==> config.mk <==
export PLATFORM = ihp-sg13g2
export DESIGN_NAME = vote_booth_arbiter
export DESIGN_NICKNAME = d
export VERILOG_FILES = /design/src/rtl/vote_pkg.sv /design/src/rtl/rr_arbiter.sv /design/src/rtl/vote_booth_arbiter.sv
export SDC_FILE = /design/constraint.sdc
export NUM_CORES = 1
export LEC_CHECK = 0
export BUFFER_PORTS_ARGS = -buffer_cell sg13g2_buf_2
export CAP_MARGIN = 10
export CORE_UTILIZATION = 51
export DETAILED_ROUTE_END_ITERATION = 10
export PLACE_DENSITY = 0.77
export RECOVER_POWER = 25
export SETUP_SLACK_MARGIN = 0.2
export SLEW_MARGIN = 30
export SYNTH_ARGS = -nofsm -noshare
export SYNTH_HDL_FRONTEND = slang
export SYNTH_SLANG_ARGS = --single-unit
==> constraint.sdc <==
create_clock -name clk -period 2.8 [get_ports clk]
set_input_delay 0.7 -clock clk [delete_from_list [all_inputs] [get_ports clk]]
set_output_delay 0.7 -clock clk [all_outputs]
set_load 0.02 [all_outputs]
==> src/rtl/vote_pkg.sv <==
// Shared types and constants for the vote booth arbiter: session states,
// vote encoding and the one-hot validity check.
package vote_pkg;

  localparam int VOTE_W = 4;
  localparam int CNT_W  = 5;

  // Bit positions inside a 4-bit vote {opt1, opt2, opt3, abstain}
  localparam int OPT1 = 3;
  localparam int OPT2 = 2;
  localparam int OPT3 = 1;
  localparam int ABS  = 0;

  typedef enum logic [1:0] {
    IDLE   = 2'b00,
    OPEN   = 2'b01,
    CLOSED = 2'b10
  } session_e;

  function automatic logic is_one_hot(input logic [VOTE_W-1:0] v);
    logic [2:0] ones;
    ones = 3'(v[OPT1]) + 3'(v[OPT2]) + 3'(v[OPT3]) + 3'(v[ABS]);
    return ones == 3'd1;
  endfunction

endpackage

==> src/rtl/rr_arbiter.sv <==
// Round-robin arbiter: grants the first available requester at or after the
// pointer; the pointer moves to grant+1 whenever a grant is consumed.
module rr_arbiter #(
  parameter int N = 4
) (
  input  logic         clk,
  input  logic         reset,
  input  logic [N-1:0] req_i,
  input  logic [N-1:0] mask_i,
  input  logic         advance_i,
  output logic [N-1:0] grant_o,
  output logic         grant_valid_o
);

  localparam int PTR_W = (N > 1) ? $clog2(N) : 1;

  logic [PTR_W-1:0] ptr_q, ptr_d;
  logic [PTR_W-1:0] idx, gidx;
  logic [N-1:0]     avail;
  logic             found;

  // Masked booths already have a response in flight this cycle
  assign avail = req_i & ~mask_i;

  always_comb begin
    found = 1'b0;
    gidx  = '0;
    idx   = '0;
    for (int i = 0; i < N; i++) begin
      idx = PTR_W'((int'(ptr_q) + i) % N);
      if (!found && avail[idx]) begin
        found = 1'b1;
        gidx  = idx;
      end
    end
  end

  assign grant_valid_o = found;
  assign grant_o       = found ? ({{(N-1){1'b0}}, 1'b1} << gidx) : '0;

  always_comb begin
    ptr_d = ptr_q;
    if (advance_i && found) begin
      ptr_d = (gidx == PTR_W'(N-1)) ? '0 : gidx + 1'b1;
    end
  end

  always_ff @(posedge clk or posedge reset) begin
    if (reset) begin
      ptr_q <= '0;
    end else begin
      ptr_q <= ptr_d;
    end
  end

endmodule

==> src/rtl/vote_booth_arbiter.sv <==
// Election session controller: sequences IDLE/OPEN/CLOSED, arbitrates booth
// requests round-robin and forwards one validated vote per cycle to the tally.
module vote_booth_arbiter
  import vote_pkg::*;
#(
  parameter int NUM_BOOTHS = 4,
  parameter int CNT_W      = vote_pkg::CNT_W,
  parameter int MAX_VOTES  = 31
) (
  input  logic                         clk,
  input  logic                         reset,
  input  logic                         open_i,
  input  logic                         close_i,
  input  logic [NUM_BOOTHS-1:0]        booth_req,
  input  logic [VOTE_W*NUM_BOOTHS-1:0] booth_vote,
  output logic [NUM_BOOTHS-1:0]        booth_ack,
  output logic [NUM_BOOTHS-1:0]        booth_nack,
  output logic [VOTE_W-1:0]            tally_vote,
  output logic                         tally_en,
  output logic                         tally_clr,
  output logic [1:0]                   session_state,
  output logic [CNT_W-1:0]             total_votes,
  output logic                         session_done
);

  session_e                state_q, state_d;
  logic [NUM_BOOTHS-1:0]   ack_q, ack_d;
  logic [NUM_BOOTHS-1:0]   nack_q, nack_d;
  logic [VOTE_W-1:0]       tvote_q, tvote_d;
  logic                    ten_q, ten_d;
  logic                    clr_q, clr_d;
  logic                    done_q, done_d;
  logic [CNT_W-1:0]        total_q, total_d;

  logic [NUM_BOOTHS-1:0]   grant;
  logic                    grant_valid;
  logic [VOTE_W-1:0]       sel_vote;

  rr_arbiter #(.N(NUM_BOOTHS)) u_arb (
    .clk           (clk),
    .reset         (reset),
    .req_i         (booth_req),
    .mask_i        (ack_q | nack_q),
    .advance_i     (grant_valid),
    .grant_o       (grant),
    .grant_valid_o (grant_valid)
  );

  always_comb begin
    sel_vote = '0;
    for (int b = 0; b < NUM_BOOTHS; b++) begin
      if (grant[b]) sel_vote |= booth_vote[VOTE_W*b +: VOTE_W];
    end
  end

  // Vote decision uses the pre-edge state; session transitions follow it
  always_comb begin
    state_d = state_q;
    total_d = total_q;
    ack_d   = '0;
    nack_d  = '0;
    tvote_d = '0;
    ten_d   = 1'b0;
    clr_d   = 1'b0;

    if (grant_valid) begin
      if (state_q == OPEN && is_one_hot(sel_vote)) begin
        ack_d   = grant;
        tvote_d = sel_vote;
        ten_d   = 1'b1;
        total_d = total_q + 1'b1;
      end else begin
        nack_d = grant;
      end
    end

    unique case (state_q)
      IDLE, CLOSED: begin
        if (open_i) begin
          state_d = OPEN;
          clr_d   = 1'b1;
          total_d = '0;
        end
      end
      OPEN: begin
        if (close_i || (ten_d && total_d == CNT_W'(MAX_VOTES))) state_d = CLOSED;
      end
      default: state_d = IDLE;
    endcase

    done_d = (state_d == CLOSED);
  end

  always_ff @(posedge clk or posedge reset) begin
    if (reset) begin
      state_q <= IDLE;
      total_q <= '0;
      ack_q   <= '0;
      nack_q  <= '0;
      tvote_q <= '0;
      ten_q   <= 1'b0;
      clr_q   <= 1'b0;
      done_q  <= 1'b0;
    end else begin
      state_q <= state_d;
      total_q <= total_d;
      ack_q   <= ack_d;
      nack_q  <= nack_d;
      tvote_q <= tvote_d;
      ten_q   <= ten_d;
      clr_q   <= clr_d;
      done_q  <= done_d;
    end
  end

  assign booth_ack     = ack_q;
  assign booth_nack    = nack_q;
  assign tally_vote    = tvote_q;
  assign tally_en      = ten_q;
  assign tally_clr     = clr_q;
  assign session_state = state_q;
  assign total_votes   = total_q;
  assign session_done  = done_q;

endmodule

Word-level counts from Yosys, hierarchy flattened
Cells that the tools add are included.
{ "op_classes": {"n_shift": 1, "eq_ne": 6, "bitwise_logic": 6, "reduce_logical": 11, "order_cmp": 4, "muxes": 39, "addsub": 8} }
{ "ops": {"columns": ["operator", "count"], "rows": [
  ["4-bit 2-to-1 mux", 11],
  ["5-bit 2-to-1 mux", 4],
  ["4-bit bitwise OR", 4],
  ["2-bit 2-to-1 mux", 7],
  ["2-bit by 3-bit less-than comparator with 1-bit output (second input constant)", 4],
  ["1-bit 2-to-1 mux", 12],
  ["1-bit binary-select mux with 2-bit select", 4],
  ["2-bit equality test (second input constant)", 3],
  ["5-bit by 1-bit adder with 5-bit output (second input constant)", 1],
  ["5-bit equality test (second input constant)", 1],
  ["1-bit logical AND", 5],
  ["2-bit by 1-bit adder with 2-bit output (second input constant)", 2],
  ["2-bit adder (second input constant)", 2],
  ["4-bit AND", 1],
  ["4-bit inverter", 1],
  ["2-bit case mux with 2 select lines", 1],
  ["1-bit by 2-bit left shift with 4-bit output (first input constant)", 1],
  ["2-bit by 1-bit adder with 3-bit output", 1],
  ["3-bit by 1-bit adder with 3-bit output", 1],
  ["3-bit by 1-bit equality test with 1-bit output (second input constant)", 1],
  ["1-bit logical NOT", 3],
  ["1-bit by 1-bit adder with 2-bit output", 1],
  ["2-bit by 1-bit equality test with 1-bit output (second input constant)", 1],
  ["2-bit logical NOT", 1],
  ["2 further kinds", 2]
]} }
{ "totals": {"input_bits": 24, "reg_bits": 24, "out_inout_bits": 22, "elab_cells": 84} }

Logic depth before layout (Yosys ltp)
Gate-level depths: netlist (run 1).
{ "logic_depth": {"ltp_word": 37, "depth_mapped": 12, "ltp_nobuf": 11} }

Modules after synthesis
From an unflattened synthesis (run 1), not the netlist that was laid out.
{ "hier_totals": {"cells_unflattened": 131, "hier_area_um2": 2207.7} }
{ "modules_own_cells": {"columns": ["mod", "cells_per_inst", "area_each_um2", "n_inst", "seq_area_each_um2"], "rows": [
  ["vote_booth_arbiter", 99, 1803.2, 1, 1028.8],
  ["rr_arbiter", 32, 404.5, 1, 98.0]
]} }

Least setup slack after synthesis (run 1)
No wires, ideal clock.
{ "synth_path": {"kind": "in2reg", "startpoint": "in booth_req[0]", "endpoint": "reg total_q[3] (netlist: total_votes[3])", "path_slack_ps": 510, "t_required_ps": 2673, "arrival_time_ps": 2163, "setup_time_ps": 127, "n_path_buf": 2, "stages": 12, "path_cell_list": "and2_1 > a22oi_1 > o21ai_1 > a21o_1 > buf_4 > mux2_1 > a221oi_1 > nand4_1 > and4_1 > buf_8 > or4_1 > o21ai_1"} }
{ "synth_via": {"elab_chain_len": 31, "elab_cells_between_ends": 41, "cone_classes": "add/sub (3); eq/ne (1); shift (1); mux (25); bitwise (4); reduce/logical (7)"} }
{ "synth_rtl": {"columns": ["item", "line", "text"], "rows": [
  ["from (decl)", "vote_booth_arbiter.sv:14", "input logic [NUM_BOOTHS-1:0] booth_req,"],
  ["4-bit AND (*)", "rr_arbiter.sv:23", "assign avail = req_i & ~mask_i;"],
  ["1-bit binary-select mux with 2-bit select", "rr_arbiter.sv:31", "if (!found && avail[idx]) begin"],
  ["1-bit 2-to-1 mux (not written as such)", "rr_arbiter.sv:31", null],
  ["1-bit 2-to-1 mux", "rr_arbiter.sv:31", null],
  ["1-bit logical NOT", "rr_arbiter.sv:31", null],
  ["1-bit logical AND", "rr_arbiter.sv:31", null],
  ["1-bit 2-to-1 mux", "rr_arbiter.sv:31", null],
  ["1-bit logical NOT", "rr_arbiter.sv:31", null],
  ["[16 not listed]", null, null],
  ["3-bit by 1-bit adder with 3-bit output", "vote_pkg.sv:22", "ones = 3'(v[OPT1]) + 3'(v[OPT2]) + 3'(v[OPT3]) + 3'(v[ABS]);"],
  ["3-bit by 1-bit equality test with 1-bit output", "vote_pkg.sv:23", "return ones == 3'd1;"],
  ["1-bit logical AND", "vote_booth_arbiter.sv:67", "if (state_q == OPEN && is_one_hot(sel_vote)) begin"],
  ["5-bit 2-to-1 mux", "vote_booth_arbiter.sv:67", null],
  ["5-bit 2-to-1 mux (*)", "vote_booth_arbiter.sv:66", "if (grant_valid) begin"],
  ["5-bit 2-to-1 mux", "vote_booth_arbiter.sv:79", "if (open_i) begin"],
  ["5-bit 2-to-1 mux (*)", "vote_booth_arbiter.sv:77", "unique case (state_q)"],
  ["via total_d[3]", "vote_booth_arbiter.sv:33", "logic [CNT_W-1:0] total_q, total_d;"],
  ["to (signal assigned)", "vote_booth_arbiter.sv:106", "total_q <= total_d;"],
  ["to (decl)", "vote_booth_arbiter.sv:33", null]
]} }
The timed path passes the listed nets; every way through them passes the cells marked *. The select of a mux whose other input is x is not followed.
A chain may end at the register's enable or synchronous reset.

Worst setup path in the final report (run 1)
{ "layout_path": {"startpoint": "in booth_req[0]", "endpoint": "reg state_q[0] (netlist: session_state[0])"} }
{ "layout_via": {"elab_chain_len": 34, "elab_cells_between_ends": 46, "cone_classes": "add/sub (3); eq/ne (2); shift (1); mux (27); bitwise (4); reduce/logical (9)"} }
{ "layout_rtl": {"columns": ["item", "line", "text"], "rows": [
  ["4-bit AND (*)", "rr_arbiter.sv:23", null],
  ["1-bit binary-select mux with 2-bit select", "rr_arbiter.sv:31", null],
  ["1-bit 2-to-1 mux (not written as such)", "rr_arbiter.sv:31", null],
  ["1-bit 2-to-1 mux", "rr_arbiter.sv:31", null],
  ["1-bit logical NOT", "rr_arbiter.sv:31", null],
  ["1-bit logical AND", "rr_arbiter.sv:31", null],
  ["1-bit 2-to-1 mux", "rr_arbiter.sv:31", null],
  ["1-bit logical NOT", "rr_arbiter.sv:31", null],
  ["[19 not listed]", null, null],
  ["5-bit 2-to-1 mux", "vote_booth_arbiter.sv:67", null],
  ["5-bit 2-to-1 mux", "vote_booth_arbiter.sv:66", null],
  ["5-bit equality test", "vote_booth_arbiter.sv:86", "if (close_i || (ten_d && total_d == CNT_W'(MAX_VOTES))) state_d = CLOSED;"],
  ["1-bit logical AND (*)", "vote_booth_arbiter.sv:86", null],
  ["1-bit logical OR (*)", "vote_booth_arbiter.sv:86", null],
  ["2-bit 2-to-1 mux (*)", "vote_booth_arbiter.sv:86", null],
  ["2-bit case mux with 2 select lines (*)", "vote_booth_arbiter.sv:77", null],
  ["via state_d[0]", "vote_booth_arbiter.sv:26", "session_e state_q, state_d;"],
  ["to (signal assigned)", "vote_booth_arbiter.sv:105", "state_q <= state_d;"],
  ["to (decl)", "vote_booth_arbiter.sv:26", null]
]} }
Marked as above.

==> results of run 1 <==
[final cells by class]
type / instances / share of cell area
clock buffers: 5 / 0.01623
clock inverters: 1 / 0.001948
inverters: 7 / 0.01429
multi-input cells: 114 / 0.4006
flip-flops and latches: 23 / 0.4032
repair buffers: 52 / 0.1636
[per-layer routing]
| layer | routed length (um) | vias up | global-route usage |
|---|---|---|---|
| Metal2 | 2520 | 577 | 0.1768 |
| Metal3 | 2203 | 39 | 0.1049 |
| Metal1 | - | 663 | - |
| Metal4 | 171 | 0 | 0 |
| Metal5 | 0 | - | 0 |
[stage by stage]
stage	std cells	hold slack [ns]	total power, mW	cell area, um2	util
6_report	202	0.3306	1.238	2794	0.6425
3_3_place_gp	196	0.3107	1.126	2745	0.6312
4_1_cts	202	0.3359	1.238	2796	0.6429
2_1_floorplan	150	0.3200	1.052	2370	-
5_1_grt	202	0.3643	1.328	2794	0.6425
3_5_place_dp	196	0.3191	1.142	2745	0.6312
[where the power goes]
| group | switching, mW | internal, mW |
|---|---|---|
| Clock | 0.0631 | 0.0367 |
| Combinational | 0.334 | 0.203 |
| Sequential | 0.0412 | 0.560 |
| Total | 0.438 | 0.799 |
[state kept, by name (all words and copies together) (netlist names)]
name	flops
session_done	1
total_votes	5
booth_nack	4
session_state	1
booth_ack	4
tally_vote	4
u_arb.ptr_q	2
tally_clr	1
tally_en	1
[logic make-up after synthesis]
group,after synthesis
buffers and inverters,13
DFF,23
AOI/OAI and AO/OA,30
and+or+nand+nor,83
muxes,1
[worst max-delay path, cell delays in order]
cell	delay, ns
sg13g2_buf_2	0.07
sg13g2_and2_1	0.09
sg13g2_a22oi_1	0.06
sg13g2_o21ai_1	0.16
sg13g2_a21o_1	0.22
sg13g2_mux2_1	0.19
sg13g2_a221oi_1	0.28
sg13g2_or4_1	0.21
sg13g2_and4_1	0.18
sg13g2_buf_1	0.16
sg13g2_o21ai_1	0.10
sg13g2_o21ai_1	0.10
[placed cells by master, fill, tap and decap left out, types with 3 or more instances in the layout]
cell type,synthesis,routed
sg13g2_a21o_1,5,5
sg13g2_a21oi_1,4,4
sg13g2_a22oi_1,5,5
sg13g2_and2_1,8,8
sg13g2_and3_1,3,3
sg13g2_and4_1,4,4
sg13g2_buf_1,3,8
sg13g2_buf_2,0,49
sg13g2_dfrbpq_1,23,23
sg13g2_inv_1,6,7
sg13g2_nand2_1,12,12
sg13g2_nand3_1,11,11
sg13g2_nand4_1,12,12
sg13g2_nor2_1,16,16
sg13g2_o21ai_1,14,14
sg13g2_or4_1,4,4
[worst paths after layout]
| path | slack, ns | endpoint |
|---|---|---|
| max in group asynchronous | 1.55 | tally_en |
| hold / removal | 0.33 | total_votes[4] |
| hold reg to reg | 0.33 | total_votes[4] |
| setup reg to reg | 0.63 | session_state[0] |
| setup / recovery | 0.35 | session_state[0] |
| min in group asynchronous | 0.74 | tally_clr |
==> results list, run 1 <==
- Maximum VDD drop: 2724 uV
- Complex-gate fraction of the synthesized area: 0.1309
* Nets: 227
- After detailed routing, the number of remaining DRC violations is 0.
- In this run the worst path has a maximum fanout of 8.
- Combined global-route utilization of all metal layers: 0.06807
- Die width: 103.2 um
- TritonCTS Sinks: 23
* Worst setup slack after layout: 0.3522 ns
- Area overhead of the layout relative to synthesis: 17.92%
- The mapped netlist covers 0.002370 mm2.
- Number of distinct library cells after synthesis: 28
* Max-fanout violation count: 0
* Top post-synthesis cells by count: sg13g2_dfrbpq_1 (23), sg13g2_nor2_1 (16), sg13g2_o21ai_1 (14)
- Critical Path End Type: flip-flop
* Worst-path clk slew: 0.06 ns
* Yosys top cell area share: 0.4755
* R2r worst-path depth: 11
- The later pin in the worst-skew pair is clocked with a latency of 0.20 ns.
- In this run the static leakage power is 107.2 nW.
- Synthesized net count: 174
- Most instantiated library cell after synthesis: sg13g2_dfrbpq_1
- The initial antenna violation count was 0.
- Max cap viols: 0
- The tightest min-delay check is of the reg2reg type.
* Footprint of the multi-input gates: 0.001119 mm2
* Setup repair after global routing missed its margin: no
- The core region is 0.004349 mm2.
* # setup viols final: 0
- Sequential fraction of the synthesis area: 0.4755
* Launching point of the worst reg2reg path: u_arb.ptr_q[1]
- Summing all flip-flop and latch instances after layout gives 0.001127 mm2.
* Count of mapped cells out of synthesis: 150
- Max Fclk: 408.5 MHz
- Biggest area contributors in the synthesized netlist: sg13g2_dfrbpq_1 (48%), sg13g2_nand4_1 (5.5%), sg13g2_o21ai_1 (5.4%)
- RD Place Congestion: 0.5409
* Critical path class: in2reg
- Hold repair after CTS inserted 0 buffers.
* Count of state elements after synthesis: 23
* CTS tree: done
- H-tree levels: 2
- The via count of the first global-routing pass was 1282.
- Number of placement rows: 17
- Largest family of logic cells by synthesized area: simple AND/OR/NAND/NOR gates
- Result of the run: finished clean
- # Taps: 0
- A synthesized cell averages 15.80 um2.
- Hold Vio Cnt, Final: 0
- The worst hold path was traced through 2 stages.
* Hold wc startpoint: total_votes[4]
- Root Buffer: sg13g2_buf_2
* # fillers: 250
* Antenna violation net count after detailed routing: 0
- For this design the ratio of total power to cell area is 443.0 mW/mm2.
* Routed length per instance: 24.23 um
* Arrival time at the worst endpoint: 2.51 ns
* Period utilisation layout: 0.8742
* Tightest slew margin relative to the limit: 0.8736
- Proportion of synthesized area in mux cells: 0.007658
- Worst-case clock skew: 0.002090 ns
* Least-Margin Pin Slew: 0.3169 ns
- Effective utilization at floorplan: 0.5448
* Ratio of cells with drive above 1 in the final layout: 0.2624
* Largest net degree at the start of global routing: 9
- The number of clock buffers added by TritonCTS is 5.
- After clock tree synthesis, the setup repair step added 0 buffers.
- Number of top-level pins: 46
* Total via count after detailed routing: 1279
- TritonRoute pass-1 iters: 4
* Final global-route overflow total: 0
- Post-DR vias/cell: 6.332
- The floorplan step set the die height to 103.2 um.
- The max-slew violation total from the final report is 0.
- For this run, the number of Yosys warnings is 1.
* Resized Gates After CTS: 0
- The largest total area in the synthesized netlist belongs to sg13g2_dfrbpq_1.
- Adding up every negative setup slack in the final design gives 0 ns.
- Detailed placer's ending HPWL: 4048 um
- Counting I/O delays and the setup requirement, the final critical path takes 2.448 ns.
* Critical path data required time: 2.87 ns
* Global-route wire length before repair: 8056 um
- For this block, the routed nets add up to 4895 um of wire.
- Basic-gate share of the synthesized area counting and, or, nand and nor cells: 0.3339
* Number of DRC markers in iteration 0: 57
- Input and output buffers added on the ports amount to 45.
* Critical path startpoint category: input pin
- Xor and xnor fraction of the mapped netlist area: 0
- 0 antenna diodes ended up in the layout.
- Area enclosed by the die boundary: 0.01064 mm2
- At the placement stage, the worst setup path has a slack of 0.1722 ns.
* CTS Buffer Depth: 2
* CP startpoint: booth_req[0]
* Top flip-flop cell by instance count after synthesis: sg13g2_dfrbpq_1
Power figures use the tool's default switching activity.
==> run 2: changes to the inputs <==
--- a/config.mk
+++ b/config.mk
@@ -8,8 +8,9 @@
 export BUFFER_PORTS_ARGS = -buffer_cell sg13g2_buf_2
 export CAP_MARGIN = 10
 export CORE_UTILIZATION = 51
+export CTS_CLUSTER_SIZE = 8
 export DETAILED_ROUTE_END_ITERATION = 10
-export PLACE_DENSITY = 0.77
+export PLACE_DENSITY = 0.91
 export RECOVER_POWER = 25
 export SETUP_SLACK_MARGIN = 0.2
 export SLEW_MARGIN = 30
==> run 2 against run 1 <==
Net effect: core utilization hardly changed; cell area hardly changed; worst setup slack better by 0.071 ns; critical path type unchanged; largest cell class unchanged.
==> results list, run 2 (same netlist as run 1, synthesis figures left out) <==
- Vias in the first global route: 1283
- Number of DRC markers in iteration 0: 83
- Port buffering added 45 buffers.
- Switching power: 0.4458 mW
* Post-route core utilization: 0.6429
- Result of the run: finished clean
- After detailed routing, the total wire length is 5113 um.
- Endpoint of the lowest-slack register-to-register path: total_votes[2]
- In the global route stage, Metal3 resource usage came out at 0.09711.
- Area enclosed by the die boundary: 0.01064 mm2
- Switching portion of total power: 0.3573
- Antenna violations before repair: 0
- Registers take 0.001127 mm2.
- Arrival time at the worst endpoint: 2.44 ns
- Cell internal pwr: 0.8020 mW
- The H-tree generated during clock tree synthesis spans 2 levels.
- Combinational fraction of design power: 0.438
- Least-Margin Pin Slew: 0.2927 ns
* Tightest slew margin relative to the limit: 0.8832
- Total CTS buffers: 5
- The worst register-to-register path begins at u_arb.ptr_q[1].
- Cell at the slowest stage of the critical path: sg13g2_a21o_1
* Flip-flop count of the largest register after layout: 5
- From bottom edge to top edge, the die measures 103.2 um.
- Number of placement rows: 17
- The library cell used most frequently in the layout, excluding fill and tap cells, is sg13g2_buf_2.
- In the routed design, unresolved DRC markers number 0.
- Measured along the x axis, the die boundary spans 103.2 um.
- After floorplanning, the core was sized to cover 0.004349 mm2.
- STA puts the critical path data required time at 2.87 ns.
- Sum Neg Setup Slack: 0 ns
- Pre-CTS worst setup slack: 0.1331 ns
- Final count of pins violating max slew: 0
- The finished cells cover 0.002796 mm2.
- Once detail routing completed, the nets flagged for antenna violations numbered 0.
* Critical path class: in2reg
- Post-DR vias/cell: 6.550
- In this run the most critical hold path is launched from total_votes[4].
* Worst Path Max Fanout: 8
- Power Density: 446.3 mW/mm2
- After detailed placement, the total cell area comes to 0.002738 mm2.
- Detailed placement ended at an HPWL of 4176 um.
- The number of cells on the worst reg-to-reg path is 11.
* Largest net degree at the start of global routing: 9
- Setup repair after global routing missed its margin: no
* TritonRoute pass-1 iters: 4
- Crit-path cells: buf_2 -> and2_1 -> a22oi_1 -> o21ai_1 -> a21o_1 -> mux2_1 -> a221oi_1 -> buf_2 -> nand4_1 -> and4_1 -> buf_1 -> or4_1 -> o21ai_1
* Critical Path End Type: flip-flop
- Min-delay worst type: reg2reg
* Relative contribution of the clock network to total power: 0.080
- Of the total power, registers draw 0.481.
* Routed length per instance: 25.31 um
- Biggest cell delay along the critical path: 0.23 ns
- Clock-pin slew was measured on the worst setup and hold paths at 0.06 ns.
- Hold path depth: 2
- The max-fanout violation count is 0.
- Summing all multi-input logic gate instances after layout gives 0.001119 mm2.
* Global-route wire length before repair: 8121 um
- RD Place Congestion: 0.5633
- The net count of the finished layout is 227.
* Endpoint, Worst Hold: total_votes[4]
- Placed insts: 195
- The clock period could shrink to 2.377 ns.
- For this configuration, the core starts out at a cell density of 0.5448.
- Metal2 is the most crowded layer.
- Worst-case clock skew: 0.01051 ns
* Critical path startpoint category: input pin
- On the critical path the largest part of the delay comes from compound AO/OA/AOI/OAI gates.
- Period utilisation layout: 0.8488
* Combined global-route utilization of all metal layers: 0.06865
* Total via count after detailed routing: 1323
- Final global-route overflow total: 0
* Final Non-Filler Cells: 202
- Worst setup slack after layout: 0.4233 ns
- CTS tree: done
- For this run, global-route usage on Metal4 was measured as 0.
- Counting the fill cells in the layout gives 228.
- Timing would allow up to 420.7 MHz.
- Clock insertion delay at the later pin of the skew report: 0.20 ns
* Maximum VDD drop: 3673 uV
* Hold Vio Cnt, Final: 0
- Top library cells by usage in the layout, fill and taps aside: sg13g2_buf_2 (50), sg13g2_dfrbpq_1 (23), sg13g2_nor2_1 (16)
- The clock drives 23 sinks.
- In the global route stage, Metal2 resource usage came out at 0.1902.
- Of the cells placed in the final design, the portion with a size suffix greater than 1 is 0.2673.
* # Taps: 0
- # setup viols final: 0
- The number of buffers and inverters on the critical path is 3.
- Static Leakage: 112.0 nW
- The cell sitting at the root of the clock tree is a sg13g2_buf_2.
* Area overhead of the layout relative to synthesis: 17.99%
* Count of antenna diodes in the layout: 0
- Number of top-level pins: 46
- Across the run, the number of max-cap violations was 0.
- CTS Buffer Depth: 2
- Setup slack on the worst reg-to-reg path comes out at 0.67 ns.
[run 2: changes by cell type in the layout (fill, tap and decap cells not counted)]
cell and delta:
sg13g2_buf_1 -1, sg13g2_buf_2 +1
[run 2: worst register-to-register path: stages, from the launching register on]
cell	delay, ns
sg13g2_dfrbpq_1	0.26
sg13g2_inv_1	0.12
sg13g2_and3_1	0.12
sg13g2_o21ai_1	0.12
sg13g2_nand3_1	0.29
sg13g2_nand4_1	0.16
sg13g2_and4_1	0.22
sg13g2_nand4_1	0.16
sg13g2_and4_1	0.14
sg13g2_buf_1	0.14
sg13g2_or4_1	0.22
sg13g2_o21ai_1	0.04
[run 2: what timing repair did]
item,in CTS,in global routing
hold endpoints to repair,0,0
setup buffers,0,1
gates resized for setup,0,0
setup endpoints to repair,0,8
hold buffers,0,0
[run 2: power by group through the flow]
stage          clock network [mW]  registers [mW]  logic (mW)
2_1_floorplan                   0           0.638       0.414
3_3_place_gp                    0           0.605       0.506
3_5_place_dp                    0           0.609       0.531
4_1_cts                     0.103           0.601       0.535
5_1_grt                     0.112           0.607       0.602
6_report                    0.100           0.601       0.547
[run 2: worst max-delay path by stage]
stage          slack [ns]    startpoint  cells after the start              to
6_report             0.42  booth_req[0]                     13  total_votes[2]
5_1_grt              0.28  booth_req[0]                     13   tally_vote[1]
4_1_cts              0.34  booth_req[0]                     12   booth_nack[0]
3_5_place_dp         0.13  booth_req[0]                     12   booth_nack[0]
3_3_place_gp         0.28  booth_req[0]                     12   booth_nack[0]
2_1_floorplan        0.51  booth_req[0]                     12  total_votes[3]
[run 2: area by class of cell]
class                           count  share of cell area
Multi-Input combinational cell    114              0.4004
Clock buffer                        5             0.01622
Inverter                            7             0.01428
Timing Repair Buffer               52              0.1642
Clock inverter                      1            0.001947
Sequential cell                    23              0.4030
[run 2: metal layers]
layer   wire length [um]  part of all wire
Metal5                 0                 0
Metal4               238             0.047
Metal3              2210              0.43
Metal2              2664              0.52
[run 2: through the flow]
step	power, mW	hold WS [ns]
2_1_floorplan	1.052	0.3200
3_3_place_gp	1.111	0.3079
3_5_place_dp	1.140	0.3176
4_1_cts	1.239	0.3349
5_1_grt	1.321	0.3577
6_report	1.248	0.3375
==> run 3: changes to the inputs <==
--- a/config.mk
+++ b/config.mk
@@ -7,10 +7,10 @@
 export LEC_CHECK = 0
 export BUFFER_PORTS_ARGS = -buffer_cell sg13g2_buf_2
 export CAP_MARGIN = 10
-export CORE_UTILIZATION = 51
+export CORE_UTILIZATION = 46
 export CTS_CLUSTER_SIZE = 8
 export DETAILED_ROUTE_END_ITERATION = 10
-export PLACE_DENSITY = 0.91
+export PLACE_DENSITY = 0.87
 export RECOVER_POWER = 25
 export SETUP_SLACK_MARGIN = 0.2
 export SLEW_MARGIN = 30
==> constraint.sdc (replaced) <==
create_clock -name clk -period 1.9 [get_ports clk]
set_input_delay 0.475 -clock clk [delete_from_list [all_inputs] [get_ports clk]]
set_output_delay 0.475 -clock clk [all_outputs]
set_load 0.02 [all_outputs]
==> run 3 against run 2 <==
Net effect: the flow now finishes with violations (setup timing); sequential share of layout area is 5.7 points lower; flip-flop and latch count stayed put; total power is 84% higher; clock-buffer cell count stayed put; via count is 6.4% higher; sequential power is 49% higher.
==> results list, run 3 (same netlist as run 1, synthesis figures left out) <==
- Max Fclk: 519.7 MHz
* Critical Path End Type: flip-flop
- For this run the aggregate overflow at the end of global routing stands at 0.
- TritonRoute pass-1 iters: 4
- Count of antenna diodes in the layout: 0
- Worst Path Max Fanout: 8
- Final Non-Filler Cells: 234
- The library cells used most frequently in the layout, excluding fill and tap cells, are sg13g2_buf_2 (46), sg13g2_buf_1 (32), sg13g2_dfrbpq_1 (22).
- Die height: 106.8 um
* Arrival time at the worst endpoint: 1.98 ns
* Critical path startpoint category: input pin
- In this run the power density over the cells is 704.2 mW/mm2.
- Placed insts: 220
- CTS Buffer Depth: 2
- CTS tree: done
- Area overhead of the layout relative to synthesis: 37.60%
- For this run, the total global-route usage over all layers was measured as 0.06652.
* Routed length per instance: 23.13 um
* Most common cell after layout, fill and taps aside: sg13g2_buf_2
- CTS placed an instance of sg13g2_buf_4 at the clock tree root.
- The initial utilization of the core area, before any placement, comes to 0.4902.
* Worst-path clk slew: 0.04 ns
- Antenna violation net count after detailed routing: 0
- After legalization and detailed placement, the total HPWL measured 4117 um.
- Number of DRC markers in iteration 0: 85
- Die width: 106.8 um
- In this run, CTS created clock tree buffers numbering 5.
* CP startpoint: booth_req[3]
* Global-route wire length before repair: 8258 um
- Nets: 259
* Post-detailed-route DRC marker count: 0
* Endpoint of the lowest-slack register-to-register path: total_votes[2]
- Total core area: 0.004834 mm2
* Critical path data required time: 1.96 ns
- The setup path with the least slack is of type in2reg.
- Ratio of cells with drive above 1 in the final layout: 0.3162
* Area enclosed by the die boundary: 0.01140 mm2
* # Taps: 0
* Count of buffers inserted at the top-level ports: 45
- In this run the worst setup path terminates at total_votes[2].
- Failing checks: setup timing
- Worst setup slack after layout: -0.02404 ns
- Vias in the first global route: 1379
* TritonCTS Sinks: 23
* Sum Neg Setup Slack: -0.06841 ns
* H-tree levels: 2
* Largest net degree at the start of global routing: 9
- Tightest slew margin relative to the limit: 0.9018
- The max-fanout violation count is 0.
* Hold buffer count at CTS: 0
- For the pin with the worst max-slew slack, the measured transition is 0.2463 ns.
- Result of the run: finished, violations left
- The initial antenna violation count was 0.
- At the end of routability-driven placement, the weighted congestion stood at 0.5772.
- Static Leakage: 120.4 nW
* R2r worst-path depth: 11
- Setup slack of the most critical reg-to-reg path: 0.01 ns
- Clock insertion delay at the later pin of the skew report: 0.19 ns
- For the final database, setup skew stands at 0.005061 ns.
* Final critical-path required period: 1.924 ns
- The startpoint identified for the worst register-to-register timing path is u_arb.ptr_q[1].
- The count of final hold-check violations was 0.
- Number of top-level pins: 46
- Dividing the final minimum period by the clock period gives 1.013.
- The tool flagged a number of max-cap violations equal to 0.
- VDD sags by at most 8413 uV.
* Post-DR vias/cell: 6.017
- In this run the core area contains 18 standard-cell rows.
- Pre-CTS worst setup slack: -0.2181 ns
- Total wirelength of the detailed-routed design: 5412 um
- The register with the most flip-flops in the layout has 5 of them.
* Min-delay worst type: reg2reg
- The max-slew violation total from the final report was 0.
* # setup viols final: 6
* Setup repair after global routing missed its margin: yes
* Total via count after detailed routing: 1408
run 3: changes by cell type in the layout (fill, tap and decap cells not counted), moves of 2 or more:
cell	before	now
sg13g2_nor2_2	2	9
sg13g2_buf_2	50	46
sg13g2_buf_8	0	4
sg13g2_buf_16	0	2
sg13g2_nor3_2	0	2
sg13g2_buf_4	0	5
sg13g2_nor3_1	2	0
sg13g2_buf_1	7	32
sg13g2_nor2_1	16	9
run 3: how the worst min path moves through the flow:
stage,start,end,slack (ns),cells past startpoint
2_1_floorplan,u_arb.ptr_q[1],u_arb.ptr_q[1],0.32,1
3_3_place_gp,total_votes[3],total_votes[3],0.31,2
3_5_place_dp,total_votes[3],total_votes[3],0.32,2
4_1_cts,total_votes[3],total_votes[3],0.33,2
5_1_grt,total_votes[3],total_votes[3],0.36,2
6_report,total_votes[3],total_votes[3],0.33,2
run 3: stage by stage:
stage / total power [mW] / instance area (um2) / util / hold slack [ns]
detailed placement: 1.877 / 2967 / 0.6137 / 0.3158
finish: 2.296 / 3260 / 0.6746 / 0.3316
global placement: 1.842 / 2967 / 0.6137 / 0.3131
global route: 2.439 / 3260 / 0.6746 / 0.3598
CTS: 2.153 / 3161 / 0.6539 / 0.3283
floorplan: 1.581 / 2397 / - / 0.3200
run 3: layout make-up:
class,instances,area [um2]
fillers,250,1573
multi-input cells,114,1168
flip-flops and latches,23,1129
repair buffers,84,834.6
clock buffers,5,72.58
inverters,7,50.80
clock inverters,1,5.443
run 3: metal layers:
metal   global-route usage  wire [um]  vias up
Metal1                   -          -      733
Metal5                   0          0        -
Metal4                   0        231        0
Metal2              0.1740       2878      634
Metal3              0.1008       2302       41
run 3: what timing repair did:
action	CTS	global route
pin swaps	11	13
setup endpoints to repair	20	20
endpoints found under the hold margin	0	0
setup buffers	6	2
gates resized for setup	8	9
run 3: power by group:
group          total (mW)  switching (mW)  internal [mW]
clock               0.194          0.0954         0.0984
sequential          0.895          0.0642          0.831
combinational        1.21           0.630          0.577
run 3: critical path, cell delays in order:
cell and delay (ns):
sg13g2_buf_2 0.06, sg13g2_nand2_2 0.05, sg13g2_nand4_1 0.24, sg13g2_nand3_1 0.18
sg13g2_nand4_1 0.21, sg13g2_nand4_1 0.12, sg13g2_nand4_1 0.17, sg13g2_and4_1 0.16
sg13g2_buf_8 0.09, sg13g2_or4_1 0.16, sg13g2_o21ai_1 0.05
